==> src/rtl/fetch_sequencer.sv <==
// Instruction-fetch controller: owns the PC, buffers one fetched word for decode, handles start/halt/redirect.
// Optional FETCH_BOUNDS_CHECK_EN: faults on a fetch attempt beyond the instruction memory.
module fetch_sequencer #(
    parameter int unsigned MEM_BYTES = 128,
    parameter logic [15:0] RESET_PC  = 16'h0000
) (
    input  logic        clk,
    input  logic        rst_n,
    input  logic        start,
    input  logic        halt,
    output logic [15:0] pc_address,
    input  logic [15:0] mem_instruction,
    input  logic        branch_taken,
    input  logic [15:0] branch_target,
    output logic [15:0] instruction,
    output logic [15:0] instr_pc,
    output logic        instr_valid,
    input  logic        instr_ready,
    output logic [1:0]  state,
    output logic        fault
);

    typedef enum logic [1:0] {
        IDLE   = 2'b00,
        RUN    = 2'b01,
        HALTED = 2'b10,
        FAULT  = 2'b11
    } state_t;

    localparam logic [15:0] LAST_PC = 16'(MEM_BYTES - 2);
`ifdef FETCH_BOUNDS_CHECK_EN
    localparam bit CHECK_EN = 1'b1;
`else
    localparam bit CHECK_EN = 1'b0;
`endif

    state_t      state_q, state_d;
    logic [15:0] pc_q, pc_d;
    logic [15:0] instr_q, instr_d;
    logic [15:0] ipc_q, ipc_d;
    logic        valid_q, valid_d;
    logic        fault_q, fault_d;

    logic        accept_c;
    logic        room_c;

    assign accept_c = valid_q && instr_ready;
    assign room_c   = !valid_q || instr_ready;

    // State and datapath registers
    always_ff @(posedge clk or negedge rst_n) begin
        if (!rst_n) begin
            state_q <= IDLE;
            pc_q    <= RESET_PC;
            instr_q <= 16'h0000;
            ipc_q   <= 16'h0000;
            valid_q <= 1'b0;
            fault_q <= 1'b0;
        end else begin
            state_q <= state_d;
            pc_q    <= pc_d;
            instr_q <= instr_d;
            ipc_q   <= ipc_d;
            valid_q <= valid_d;
            fault_q <= fault_d;
        end
    end

    // Next state: redirect beats halt beats load while running
    always_comb begin
        state_d = state_q;
        pc_d    = pc_q;
        instr_d = instr_q;
        ipc_d   = ipc_q;
        valid_d = valid_q;
        fault_d = fault_q;
        case (state_q)
            IDLE: begin
                if (start) state_d = RUN;
                if (accept_c) valid_d = 1'b0;
            end
            RUN: begin
                if (branch_taken) begin
                    pc_d    = branch_target & 16'hFFFE;
                    valid_d = 1'b0;
                    if (halt) state_d = HALTED;
                end else if (halt) begin
                    state_d = HALTED;
                    if (accept_c) valid_d = 1'b0;
                end else if (room_c) begin
                    if (CHECK_EN && (pc_q > LAST_PC)) begin
                        state_d = FAULT;
                        fault_d = 1'b1;
                        valid_d = 1'b0;
                    end else begin
                        instr_d = mem_instruction;
                        ipc_d   = pc_q;
                        valid_d = 1'b1;
                        pc_d    = pc_q + 16'd2;
                    end
                end
            end
            HALTED: begin
                if (start && !halt) state_d = RUN;
                if (accept_c) valid_d = 1'b0;
            end
            FAULT: begin
                valid_d = 1'b0;
                fault_d = 1'b1;
            end
            default: state_d = IDLE;
        endcase
    end

    assign pc_address  = pc_q;
    assign instruction = instr_q;
    assign instr_pc    = ipc_q;
    assign instr_valid = valid_q;
    assign state       = state_q;
    assign fault       = fault_q & CHECK_EN;

endmodule

==> config.mk <==
export PLATFORM = asap7
export DESIGN_NAME = fetch_sequencer
export DESIGN_NICKNAME = d
export VERILOG_FILES = /design/src/rtl/fetch_sequencer.sv
export SDC_FILE = /design/constraint.sdc
export NUM_CORES = 1
export LEC_CHECK = 0
export BUFFER_PORTS_ARGS = -buffer_cell BUFx2_ASAP7_75t_R
export CAP_MARGIN = 20
export CORE_UTILIZATION = 45
export CORNER = WC
export DETAILED_ROUTE_END_ITERATION = 6
export GPL_ROUTABILITY_DRIVEN = 0
export PLACE_DENSITY = 0.72
export SYNTH_ARGS = -nofsm -noshare
export SYNTH_HDL_FRONTEND = slang
export SYNTH_SLANG_ARGS = --single-unit
export TNS_END_PERCENT = 20
==> constraint.sdc <==
# times in ps, capacitances in fF
create_clock -name clk -period 1170 [get_ports clk]
set_input_delay 117 -clock clk [delete_from_list [all_inputs] [get_ports clk]]
set_output_delay 117 -clock clk [all_outputs]
set_load 1 [all_outputs]
# Yosys cells after proc, flatten, opt, wreduce, memory -nomap -nowiden
# Cells that the tools add are included.
[totals] mem_bits_ro=0 latch_bits=0 output_inout_bits=52 elab_cells=40 ramBits=0 ff_bits=51 n_memories=0
[classes] n_div=0 n_reduce_logical=12 n_eq_ne=8 addsub=1 order_cmp=0 n_shift=0 muxes=12 bitwise=2 mul=0
[ops] cell="16-bit two-way mux" n=3
[ops] cell="16-bit by 2-bit adder with 16-bit output, second input constant" n=1
[ops] cell="4-bit AND reduction" n=2
[ops] cell="2-bit two-way mux" n=3
[ops] cell="2-bit inequality test, second input constant" n=3
[ops] cell="2-bit case mux with 3 select lines" n=1
[ops] cell="2-bit equality test, second input constant" n=2
[ops] cell="1-bit two-way mux" n=4
[ops] cell="4-bit inequality test, second input constant" n=1
[ops] cell="1-bit case mux with 3 select lines" n=1
[ops] cell="3-bit AND reduction" n=1
[ops] cell="3-bit nonzero test" n=1
[ops] cell="2-bit by 1-bit equality test with 1-bit output, second input constant" n=1
[ops] cell="1-bit logical AND" n=2
[ops] cell="1-bit zero test" n=2
[ops] cell="2-bit zero test" n=1
[ops] cell="2-bit by 1-bit inequality test with 1-bit output, second input constant" n=1
[ops] cell="1-bit inverter" n=2
[ops] cell="2-bit nonzero test" n=1
[ops] cell="2-bit OR reduction" n=1
[ops] cell="1-bit logical OR" n=1

# Longest topological paths before layout
# Gate-level depths: netlist of run 1.
[logic_depth] word_depth=6 mapped_depth=8

# Worst setup path after synthesis of run 1
# No wires, ideal clock.
[synth_path] path_type="reg-to-reg" startpoint="register pc_q[1], in the netlist pc_address[1]" endpoint="register pc_q[11], in the netlist pc_address[11]" period_less_slack_ps=469.7 arrival_time_ps=430.6 stages_incl_launch_ff=7 path_slack_ps=700.3 t_required_ps=1130.8 setup_time_ps=39.2 path_buffers=1 cell_sequence="DFFASRHQNx1 OR4x1 OR5x1 BUFx3 OR5x1 AO21x1 OAI21x1"
[synth_between] elab_chain_cells=4
[synth_lines] item="start: declaration" line_no="38" rtl="logic [15:0] pc_q, pc_d;"
[synth_lines] item="start signal: assignment" line_no="61" rtl="pc_q <= pc_d;"
[synth_lines] item="16-bit by 2-bit adder with 16-bit output" line_no="99" rtl="pc_d = pc_q + 16'd2;"
[synth_lines] item="16-bit two-way mux" line_no="90" rtl="end else if (room_c) begin"
[synth_lines] item="16-bit two-way mux" line_no="87" rtl="end else if (halt) begin"
[synth_lines] item="16-bit two-way mux" line_no="83" rtl="if (branch_taken) begin"
# No other way between the ends. The select of a mux whose other input is x is not followed.
# A chain may end at the register's enable or synchronous reset.

# Worst setup path in the final report of run 1
[layout_path] startpoint="input port branch_taken" endpoint="register instr_q[3], in the netlist instruction[3]"
[layout_between] elab_chain_cells=2
[layout_lines] item="start: declaration" line_no="13" rtl="input logic branch_taken,"
[layout_lines] item="1-bit inverter (no source line)"
[layout_lines] item="4-bit AND reduction (no source line)"
[layout_lines] item="end signal: assignment" line_no="62" rtl="instr_q <= instr_d;"
[layout_lines] item="end: declaration" line_no="39" rtl="logic [15:0] instr_q, instr_d;"
# No other way between the ends.

==> metrics, run 1 <==
status finished clean; CTS tree done; gr usage total 7.593%; leakage dissipation 521.8 nW; DRT antenna net count 0; FP Rows 33; Core Footprint 81.31 um^2; Main synth FF type DFFASRHQNx1; CP dominant cell by count BUFx2; DP HPWL 575.8 um; worst vdd ir 0.4725 mV; Max Freq 1433 MHz; post-synthesis xor/xnor area fraction 0%; Area after DPL 46.63 um^2; area share of the largest cell type after synthesis 49.04%; share of cells above drive strength 1 36.00%; Worst-path clk slew 72 ps; RSZ-0062 raised after global routing no; count of pins over their slew limit 0; CP bufs+invs 4; hold_ws 33.57 ps; Initial Util 46.58%; Synth Warn # 1; element type at the critical path end flip-flop; fin crit share 59.63%; Die Ht 11.17 um; Clock Tree Root BUFx2; clk buf depth 2; Buffers on Ports 85; worst setup margin 472.3 ps; clk sinks 49; Synth area leaders DFFASRHQNx1 49%, OA21x2 11%, NAND2x1 7.6%; First DRT Iteration DRCs 67; endpoints failing setup 0; nets@finish 437; total gr overflow 0; slowest stage delay, CP 143 ps; CP Max Fanout 30; CTS Buf Count 5; Tmin final 697.7 ps; n_diodes 0; Multi-input gate area 15.00 um^2; Inst Count DP 458; Resized cells post-CTS 0; routed vias/inst 6.047; IO Pins 90; H-tree depth 2; relative slew slack 32.12%; pin count of the biggest net entering global routing 33; pre-CTS WS 385.1 ps; WS Path Type primary input to flip-flop; CP top delay family buffers and inverters; Final Hold Viols 0; post-synthesis simple-gate area fraction 16.51%; final non-filler cell total 466; hold buffer count at CTS 0; Die Width 11.17 um; vias in the first global route 2743; fillers 494; sequential-to-total area share from yosys stat 49.04%; Distinct cells, synth 26; setup bufs post-CTS 0; Skew-Pair Late Insertion Delay 84 ps; First-pass DRT Iterations 4; Least-Margin Pin Slew 217.2 ps; die area 124.9 um^2; largest family of logic cells by synthesized area compound AO/OA/AOI/OAI gates; synth cell count leaders 54 x INVx1, 49 x DFFASRHQNx1, 40 x OA21x2; Synth Register Bits 49; Storage cell area 18.57 um^2; Post-route DRC 0; post-synth top area cell DFFASRHQNx1; Mapped Cells 278; Hold/Removal Path Class primary input to async pin; most frequent cell after synthesis INVx1; Setup Skew 10.15 ps; ys async rst share 100.0%; first-pass GRT wire length 1.248 mm; crit-path cells BUFx2, INVx1, BUFx2, OAI21x1, NAND3x1, BUFx2, OA21x2; Fin Setup TNS 0 ps; crit path launch type primary input; maxcap violations 0; WL per Instance 1.639 um; Worst EP required 1225 ps; synthesized-area fraction occupied by adder cells 0%; Mapped Area 37.88 um^2; post-synthesis compound-gate area fraction 23.09%; Area growth syn-to-layout 24.98%; Final Cell Area 47.34 um^2; CP arrival 753 ps; routed vias 2818; CP max-delay cell BUFx2; final wirelength 764 um; synthesized area per cell 0.1363 um^2; pwr dens 1170 nW/um^2
state kept, by name (all words and copies together), names as in the netlist:
register / cells
instr_pc: 15
instr_valid: 1
instruction: 16
pc_address: 15
state: 2
path summary, 6_finish.rpt:
check / from / to / slack (ps) / cells after the start
setup / recovery: branch_taken / instruction[3] / 472 / 7
hold / removal: rst_n / instr_pc[12] / 34 / 1
setup reg to reg: state[0] / instruction[3] / 601 / 5
hold reg to reg: pc_address[15] / pc_address[15] / 89 / 1
max in group asynchronous: rst_n / instruction[13] / 949 / 2
min in group clk: halt / state[0] / 41 / 2
cells by family (layout without fill, tap and decap cells):
family,count (synthesis),in the layout
AO/OA/AOI/OAI,82,82
buffers and inverters,79,151
other,2,52
AND/OR/NAND/NOR,66,66
flip-flops,49,49
power breakdown:
part	total, mW	internal, mW	switching (mW)
logic	0.00540	0.00186	0.00317
clock network	0.0193	0.00691	0.0124
registers	0.0307	0.0306	0
routing by layer:
| layer | share of wire, % | track usage (%) | vias to the layer above | routed length, um |
|---|---|---|---|---|
| M1 | - | - | 1086 | - |
| M2 | 38 | 17.49 | 1500 | 293 |
| M3 | 44 | 14.18 | 188 | 339 |
| M4 | 12 | 3.442 | 44 | 95 |
| M5 | 4.6 | 2.360 | 0 | 35 |
| M6 | 0 | 0 | 0 | 0 |
| M7 | 0 | 0 | - | 0 |
area by class of cell:
| cell class | instances | share of cell area, % |
|---|---|---|
| Clock buffer | 6 | 1.201 |
| Clock inverter | 2 | 0.3080 |
| Inverter | 54 | 4.989 |
| Multi-Input combinational cell | 148 | 31.69 |
| Sequential cell | 49 | 39.24 |
| Tap cell | 66 | 4.065 |
| Tie cell | 52 | 4.804 |
| Timing Repair Buffer | 89 | 13.70 |
metrics by stage:
| stage | total power, mW | utilization (%) |
|---|---|---|
| 6_report | 0.05539 | 58.22 |
| 5_1_grt | 0.05723 | 58.22 |
| 4_1_cts | 0.05575 | 58.22 |
| 3_5_place_dp | 0.03711 | 57.34 |
| 3_3_place_gp | 0.03709 | 57.34 |
| 2_1_floorplan | 0.03458 | - |
cells in the final DEF (no fill, tap or decap), types with 2 or more instances in the layout:
cell / count
OA21x2: 40
AND2x2: 3
OR3x1: 5
AO21x1: 16
AO22x1: 2
AO32x1: 7
NOR3x1: 2
OA211x2: 2
DFFASRHQNx1: 49
TIEHIx1: 49
TIELOx1: 3
OAI21x1: 6
AOI22x1: 5
BUFx2: 94
AOI21x1: 2
NAND2x1: 33
OR5x1: 3
NOR2x1: 6
AND3x1: 4
INVx3: 2
OR4x1: 8
INVx1: 54
Power figures use the tool's default switching activity.
==> inputs of run 2 (changes only) <==
ABC_AREA = 1   (was unset)
PLACE_DENSITY = 0.71   (was 0.72)
clock period = 730 ps   (was 1170 ps; I/O delays follow)
==> metrics, run 2 <==
pin count of the biggest net entering global routing 63 (+91%); clk buf depth 2 (unchanged); Mapped Area 41.57 um^2 (+9.7%); CTS Buf Count 5 (unchanged); WL M3 354 um (+4.4%); final wirelength 761 um (-0.39%); ys async rst share 100.0% (unchanged); WS Path Type flip-flop to flip-flop; first-pass GRT wire length 1.304 mm (+4.5%); gr usage total 7.310% (-0.28 points); count of pins over their slew limit 0 (unchanged); WL per Instance 1.504 um (-8.3%); FP Rows 35 (+6.1%); max FFs per register 16 (unchanged); sequential-to-total area share from yosys stat 44.69% (-4.4 points); pwr dens 6520 nW/um^2 (+460%); most common cell after layout, fill and taps aside BUFx2; vias in the first global route 2794 (+1.9%); routed vias/inst 5.644 (-6.7%); total gr overflow 0 (unchanged); endpoints failing setup 0 (unchanged); maxcap violations 0 (unchanged); element type at the critical path end flip-flop; Max Freq 1924 MHz; Initial Util 46.02% (-0.56 points); Die Width 11.61 um (+3.9%); RSZ-0062 raised after global routing no; Worst-path clk slew 68 ps (-5 ps); clk sinks 49 (unchanged); Synth Warn # 1 (unchanged); Mapped Cells 304 (+9.4%); share of cells above drive strength 1 31.42% (-4.6 points); Hold/Removal Path Class primary input to async pin; Die Ht 11.61 um (+3.9%); worst vdd ir 1.660 mV (+250%); Fin Setup TNS 0 ps (unchanged); Area growth syn-to-layout 22.55%; commonest non-fill, non-tap cells in the layout 95 x BUFx2, 51 x INVx1, 51 x NOR2x1, 49 x DFFASRHQNx1, 49 x TIEHIx1; WL M4 75 um (-21%); First-pass DRT Iterations 3 (-1); Skew-Pair Late Insertion Delay 84 ps (about the same); leakage dissipation 430.0 nW (-18%); Distinct cells, synth 30 (+15%); Synth Register Bits 49 (unchanged); Worst EP required 780 ps (-445 ps); pre-CTS WS 220.2 ps (-165.0 ps); CP Max Fanout 17 (-43%); Least-Margin Pin Slew 228.6 ps (+11.42 ps); DP HPWL 588 um (+2.1%); Final Hold Viols 0 (unchanged); Tmin final 519.8 ps; Resized cells post-CTS 0 (unchanged); post-synth top area cell DFFASRHQNx1; Clock Tree Root BUFx2; die area 134.8 um^2 (+8.0%); Main synth FF type DFFASRHQNx1; DRT antenna net count 0 (unchanged); fin crit share 71.21%; CP arrival 570 ps (-183 ps); Synth area leaders DFFASRHQNx1 45%, NOR2x1 11%, AO21x1 5.9%; area share of the largest cell type after synthesis 44.69% (-4.4 points); H-tree depth 2 (unchanged); Buffers on Ports 85 (unchanged); First DRT Iteration DRCs 101 (+51%); nets@finish 474 (+8.5%); synthesized area per cell 0.1367 um^2 (+0.35%); synth cell count leaders 51 x INVx1, 51 x NOR2x1, 49 x DFFASRHQNx1; worst setup margin 210.2 ps (-262.1 ps); n_diodes 0 (unchanged); status finished clean; routed vias 2856 (+1.3%); crit path launch type flip-flop; WL M2 292 um (-0.34%); CTS tree done; Setup Skew 9.515 ps (-0.6313 ps); Core Footprint 90.32 um^2 (+11%); IO Pins 90 (unchanged); fillers 524 (+6.1%); relative slew slack 28.56% (-3.6 points); Post-route DRC 0 (unchanged)
## run 2: cell types whose count changed after synthesis, moves of 8 or more
cell	change
OR4x1	-8
AO21x1	+12
AOI21x1	+12
OA21x2	-32
NOR2x1	+45
AO21x2	+10
BUFx2	-19
OAI21x1	+15
NAND2x1	-10
## run 2: metal layers
metal / vias up / GRT usage, % / part of all wire, %
M7: - / 0 / 0
M6: 0 / 0 / 0
M5: 0 / 2.265 / 5.0
M4: 49 / 2.986 / 9.9
M3: 137 / 14.34 / 47
M2: 1525 / 16.32 / 38
M1: 1145 / - / -
## run 2: final timing paths
path                            cells past startpoint              to  slack [ps]              from
worst max-delay path                                6   pc_address[5]         210          state[0]
worst min-delay path                                1    instr_pc[15]           4             rst_n
worst max register to register                      6   pc_address[5]         210          state[0]
worst min register to register                      1   pc_address[3]          93     pc_address[3]
max in group asynchronous                           2  pc_address[15]         549             rst_n
min in group clk                                    3   pc_address[2]           6  branch_target[2]
## run 2: what timing repair did
item / CTS / global route
endpoints found under the hold margin: 0 / 3
setup buffers: 0 / 0
hold buffers: 0 / 3
setup endpoints to repair: 0 / 0
## run 2: final cells by class
cell class              count  area (um^2)  area share, %
multi-input cells         180        18.09          35.52
well taps                  70        2.041          4.007
clock inverters             1      0.08748         0.1717
flip-flops and latches     49        18.57          36.46
tie cells                  52        2.274          4.465
clock buffers               6       0.5395          1.059
inverters                  57        2.654          5.209
repair buffers             91        6.678          13.11
## run 2: per-stage QoR
step / cell area [um^2] / hold WS, ps / util (%) / total power, mW / std cells
after floorplan: 43.75 / 44.75 / - / 0.2614 / 354
after global placement: 50.10 / 94.37 / 55.46 / 0.3049 / 496
after detailed placement: 50.10 / 94.64 / 55.46 / 0.3068 / 496
after CTS: 50.72 / 2.148 / 56.16 / 0.3355 / 503
after global routing: 50.94 / -0.08596 / 56.40 / 0.3490 / 506
final: 50.94 / 3.948 / 56.40 / 0.3321 / 506
## run 2: cell families after synthesis
| kind of cell | Yosys count | share of synthesized area (%) |
|---|---|---|
| AND/OR/NAND/NOR | 94 | 21.64 |
| buffers and inverters | 73 | 11.57 |
| flip-flops | 49 | 44.69 |
| other | 2 | 0.2105 |
| AO/OA/AOI/OAI | 86 | 21.89 |
## run 2: where the power goes
part / leakage (nW) / internal [mW] / switching [mW]
clock network: 9.43 / 0.00976 / 0.0192
registers: 118 / 0.109 / 0.0302
logic: 302 / 0.0820 / 0.0818
total: 430 / 0.201 / 0.131
## run 2: worst max-delay path, stage by stage (launching register included)
cell and delay [ps]:
DFFASRHQNx1 139, NOR2x2 43, AND2x4 37, AOI21x1 104
INVx4 84, AO21x1 57, OAI21x1 13
==> inputs of run 3 (changes only) <==
ABC_AREA = 0   (was 1)
PLACE_DENSITY = 0.72   (was 0.71)
clock period = 520 ps   (was 730 ps; I/O delays follow)
==> metrics, run 3 (synthesis results as in run 1) <==
element type at the critical path end flip-flop; Hold Path Depth 4; hold buffer count at CTS 23 (+23); total gr overflow 0 (unchanged); gr usage total 7.904% (+0.59 points); WL M3 372 um (+5.1%); CP arrival 528 ps (-42 ps); setup bufs post-CTS 0 (unchanged); routed vias/inst 5.923 (+4.9%); Clock Tree Root BUFx2; Least-Margin Pin Slew 189.4 ps (-39.25 ps); CTS tree done; routed vias 2926 (+2.5%); overall power 0.1263 mW (-62%); Setup Skew 8.970 ps (-0.5448 ps); First-pass DRT Iterations 3 (unchanged); Skew-Pair Late Insertion Delay 85 ps (about the same); Initial Util 46.58% (+0.56 points); hold path startpoint branch_target[11]; First DRT Iteration DRCs 95 (-5.9%); CTS Buf Count 5 (unchanged); r2r startpoint pc_address[2]; H-tree depth 2 (unchanged); final non-filler cell total 494 (-2.4%); Die Ht 11.17 um (-3.8%); Worst-path clk slew 68 ps (about the same); R2R depth 5 (-1); Tmin final 473.2 ps (-46.55 ps); DP HPWL 571.2 um (-2.9%); Worst EP required 575 ps (-206 ps); IO Pins 90 (unchanged); n_diodes 0 (unchanged); DRT antenna net count 0 (unchanged); nets@finish 465 (-1.9%); CP Max Fanout 8 (-9); worst vdd ir 1.246 mV (-25%); WL M2 289 um (-1.0%); Resized cells post-CTS 0 (unchanged); endpoints failing setup 0 (unchanged); Fin Setup TNS 0 ps (unchanged); status finished clean; pin count of the biggest net entering global routing 63 (unchanged); reg2reg end pc_address[11]; Inst Count DP 461 (-7.1%); Die Width 11.17 um (-3.8%); Post-route DRC 0 (unchanged); final wirelength 785 um (+3.2%); crit path launch type flip-flop; reg2reg setup slack 47 ps (-163 ps); pwr dens 2554 nW/um^2 (-61%); Hold Crit Endpoint pc_address[11]; vias in the first global route 2885 (+3.3%); maxcap violations 0 (unchanged); WL per Instance 1.589 um (+5.7%); relative slew slack 40.82% (+12 points); Max Freq 2113 MHz (+9.8%); FP Rows 33 (-5.7%); commonest non-fill, non-tap cells in the layout 120 x BUFx2, 54 x INVx1, 49 x DFFASRHQNx1, 49 x TIEHIx1, 40 x OA21x2; max FFs per register 16 (unchanged); Core Footprint 81.31 um^2 (-10%); Final Hold Viols 0 (unchanged); WS Path Type flip-flop to flip-flop; clk sinks 49 (unchanged); leakage dissipation 552.9 nW (+29%); Area growth syn-to-layout 30.52%; count of pins over their slew limit 0 (unchanged); Buffers on Ports 85 (unchanged); share of cells above drive strength 1 40.19% (+8.8 points); clk buf depth 2 (unchanged); fin crit share 91.01% (+20 points); first-pass GRT wire length 1.299 mm (-0.38%); Hold/Removal Path Class primary input to flip-flop; die area 124.9 um^2 (-7.4%); most common cell after layout, fill and taps aside BUFx2; RSZ-0062 raised after global routing no; WL M4 87 um (+16%)
==> run 3: per-stage QoR <==
stage	util, %	instance area (um^2)	worst slack [ps]	hold slack [ps]
finish	60.80	49.44	46.75	6.756
global route	60.80	49.44	34.43	1.112
CTS	60.62	49.30	50.39	0.9747
detailed placement	57.68	46.90	59.09	80.49
global placement	57.68	46.90	63.38	79.64
floorplan	-	40.07	50.28	23.75
==> run 3: routing by layer <==
layer  up-vias  share of wire (%)  GRT usage [%]
M1        1142                  -              -
M6           0                  0              0
M4          48                 11          2.857
M7           -                  0              0
M5           0                4.5          2.731
M2        1555                 37          17.74
M3         181                 47          15.51
==> run 3: report_power, final <==
group,switching [mW],internal [mW]
Clock,0.0276,0.0155
Combinational,0.00779,0.00608
Sequential,0,0.0687
Total,0.0354,0.0903
==> run 3: worst max-delay path: stages, from the launching register on <==
cell and delay, ps:
DFFASRHQNx1 125, OR4x1 71, OR5x1 113, OR5x1 80, AO21x1 39, OAI21x1 13
==> run 3: final cells by class <==
type,count,area (um^2)
Sequential cell,49,18.57
Clock buffer,6,0.5686
Tie cell,52,2.274
Multi-Input combinational cell,148,15.00
Fill cell,472,31.87
Inverter,54,2.362
Tap cell,66,1.925
Timing Repair Buffer,117,8.588
Clock inverter,2,0.1458
==> run 3: worst max-delay path by stage <==
stage                     endpoint  cells past startpoint          start
floorplan           pc_address[11]                      6  pc_address[1]
global placement    pc_address[11]                      5  pc_address[2]
detailed placement  pc_address[11]                      5  pc_address[2]
CTS                 pc_address[11]                      5  pc_address[2]
global route        pc_address[11]                      5  pc_address[3]
finish              pc_address[11]                      5  pc_address[2]
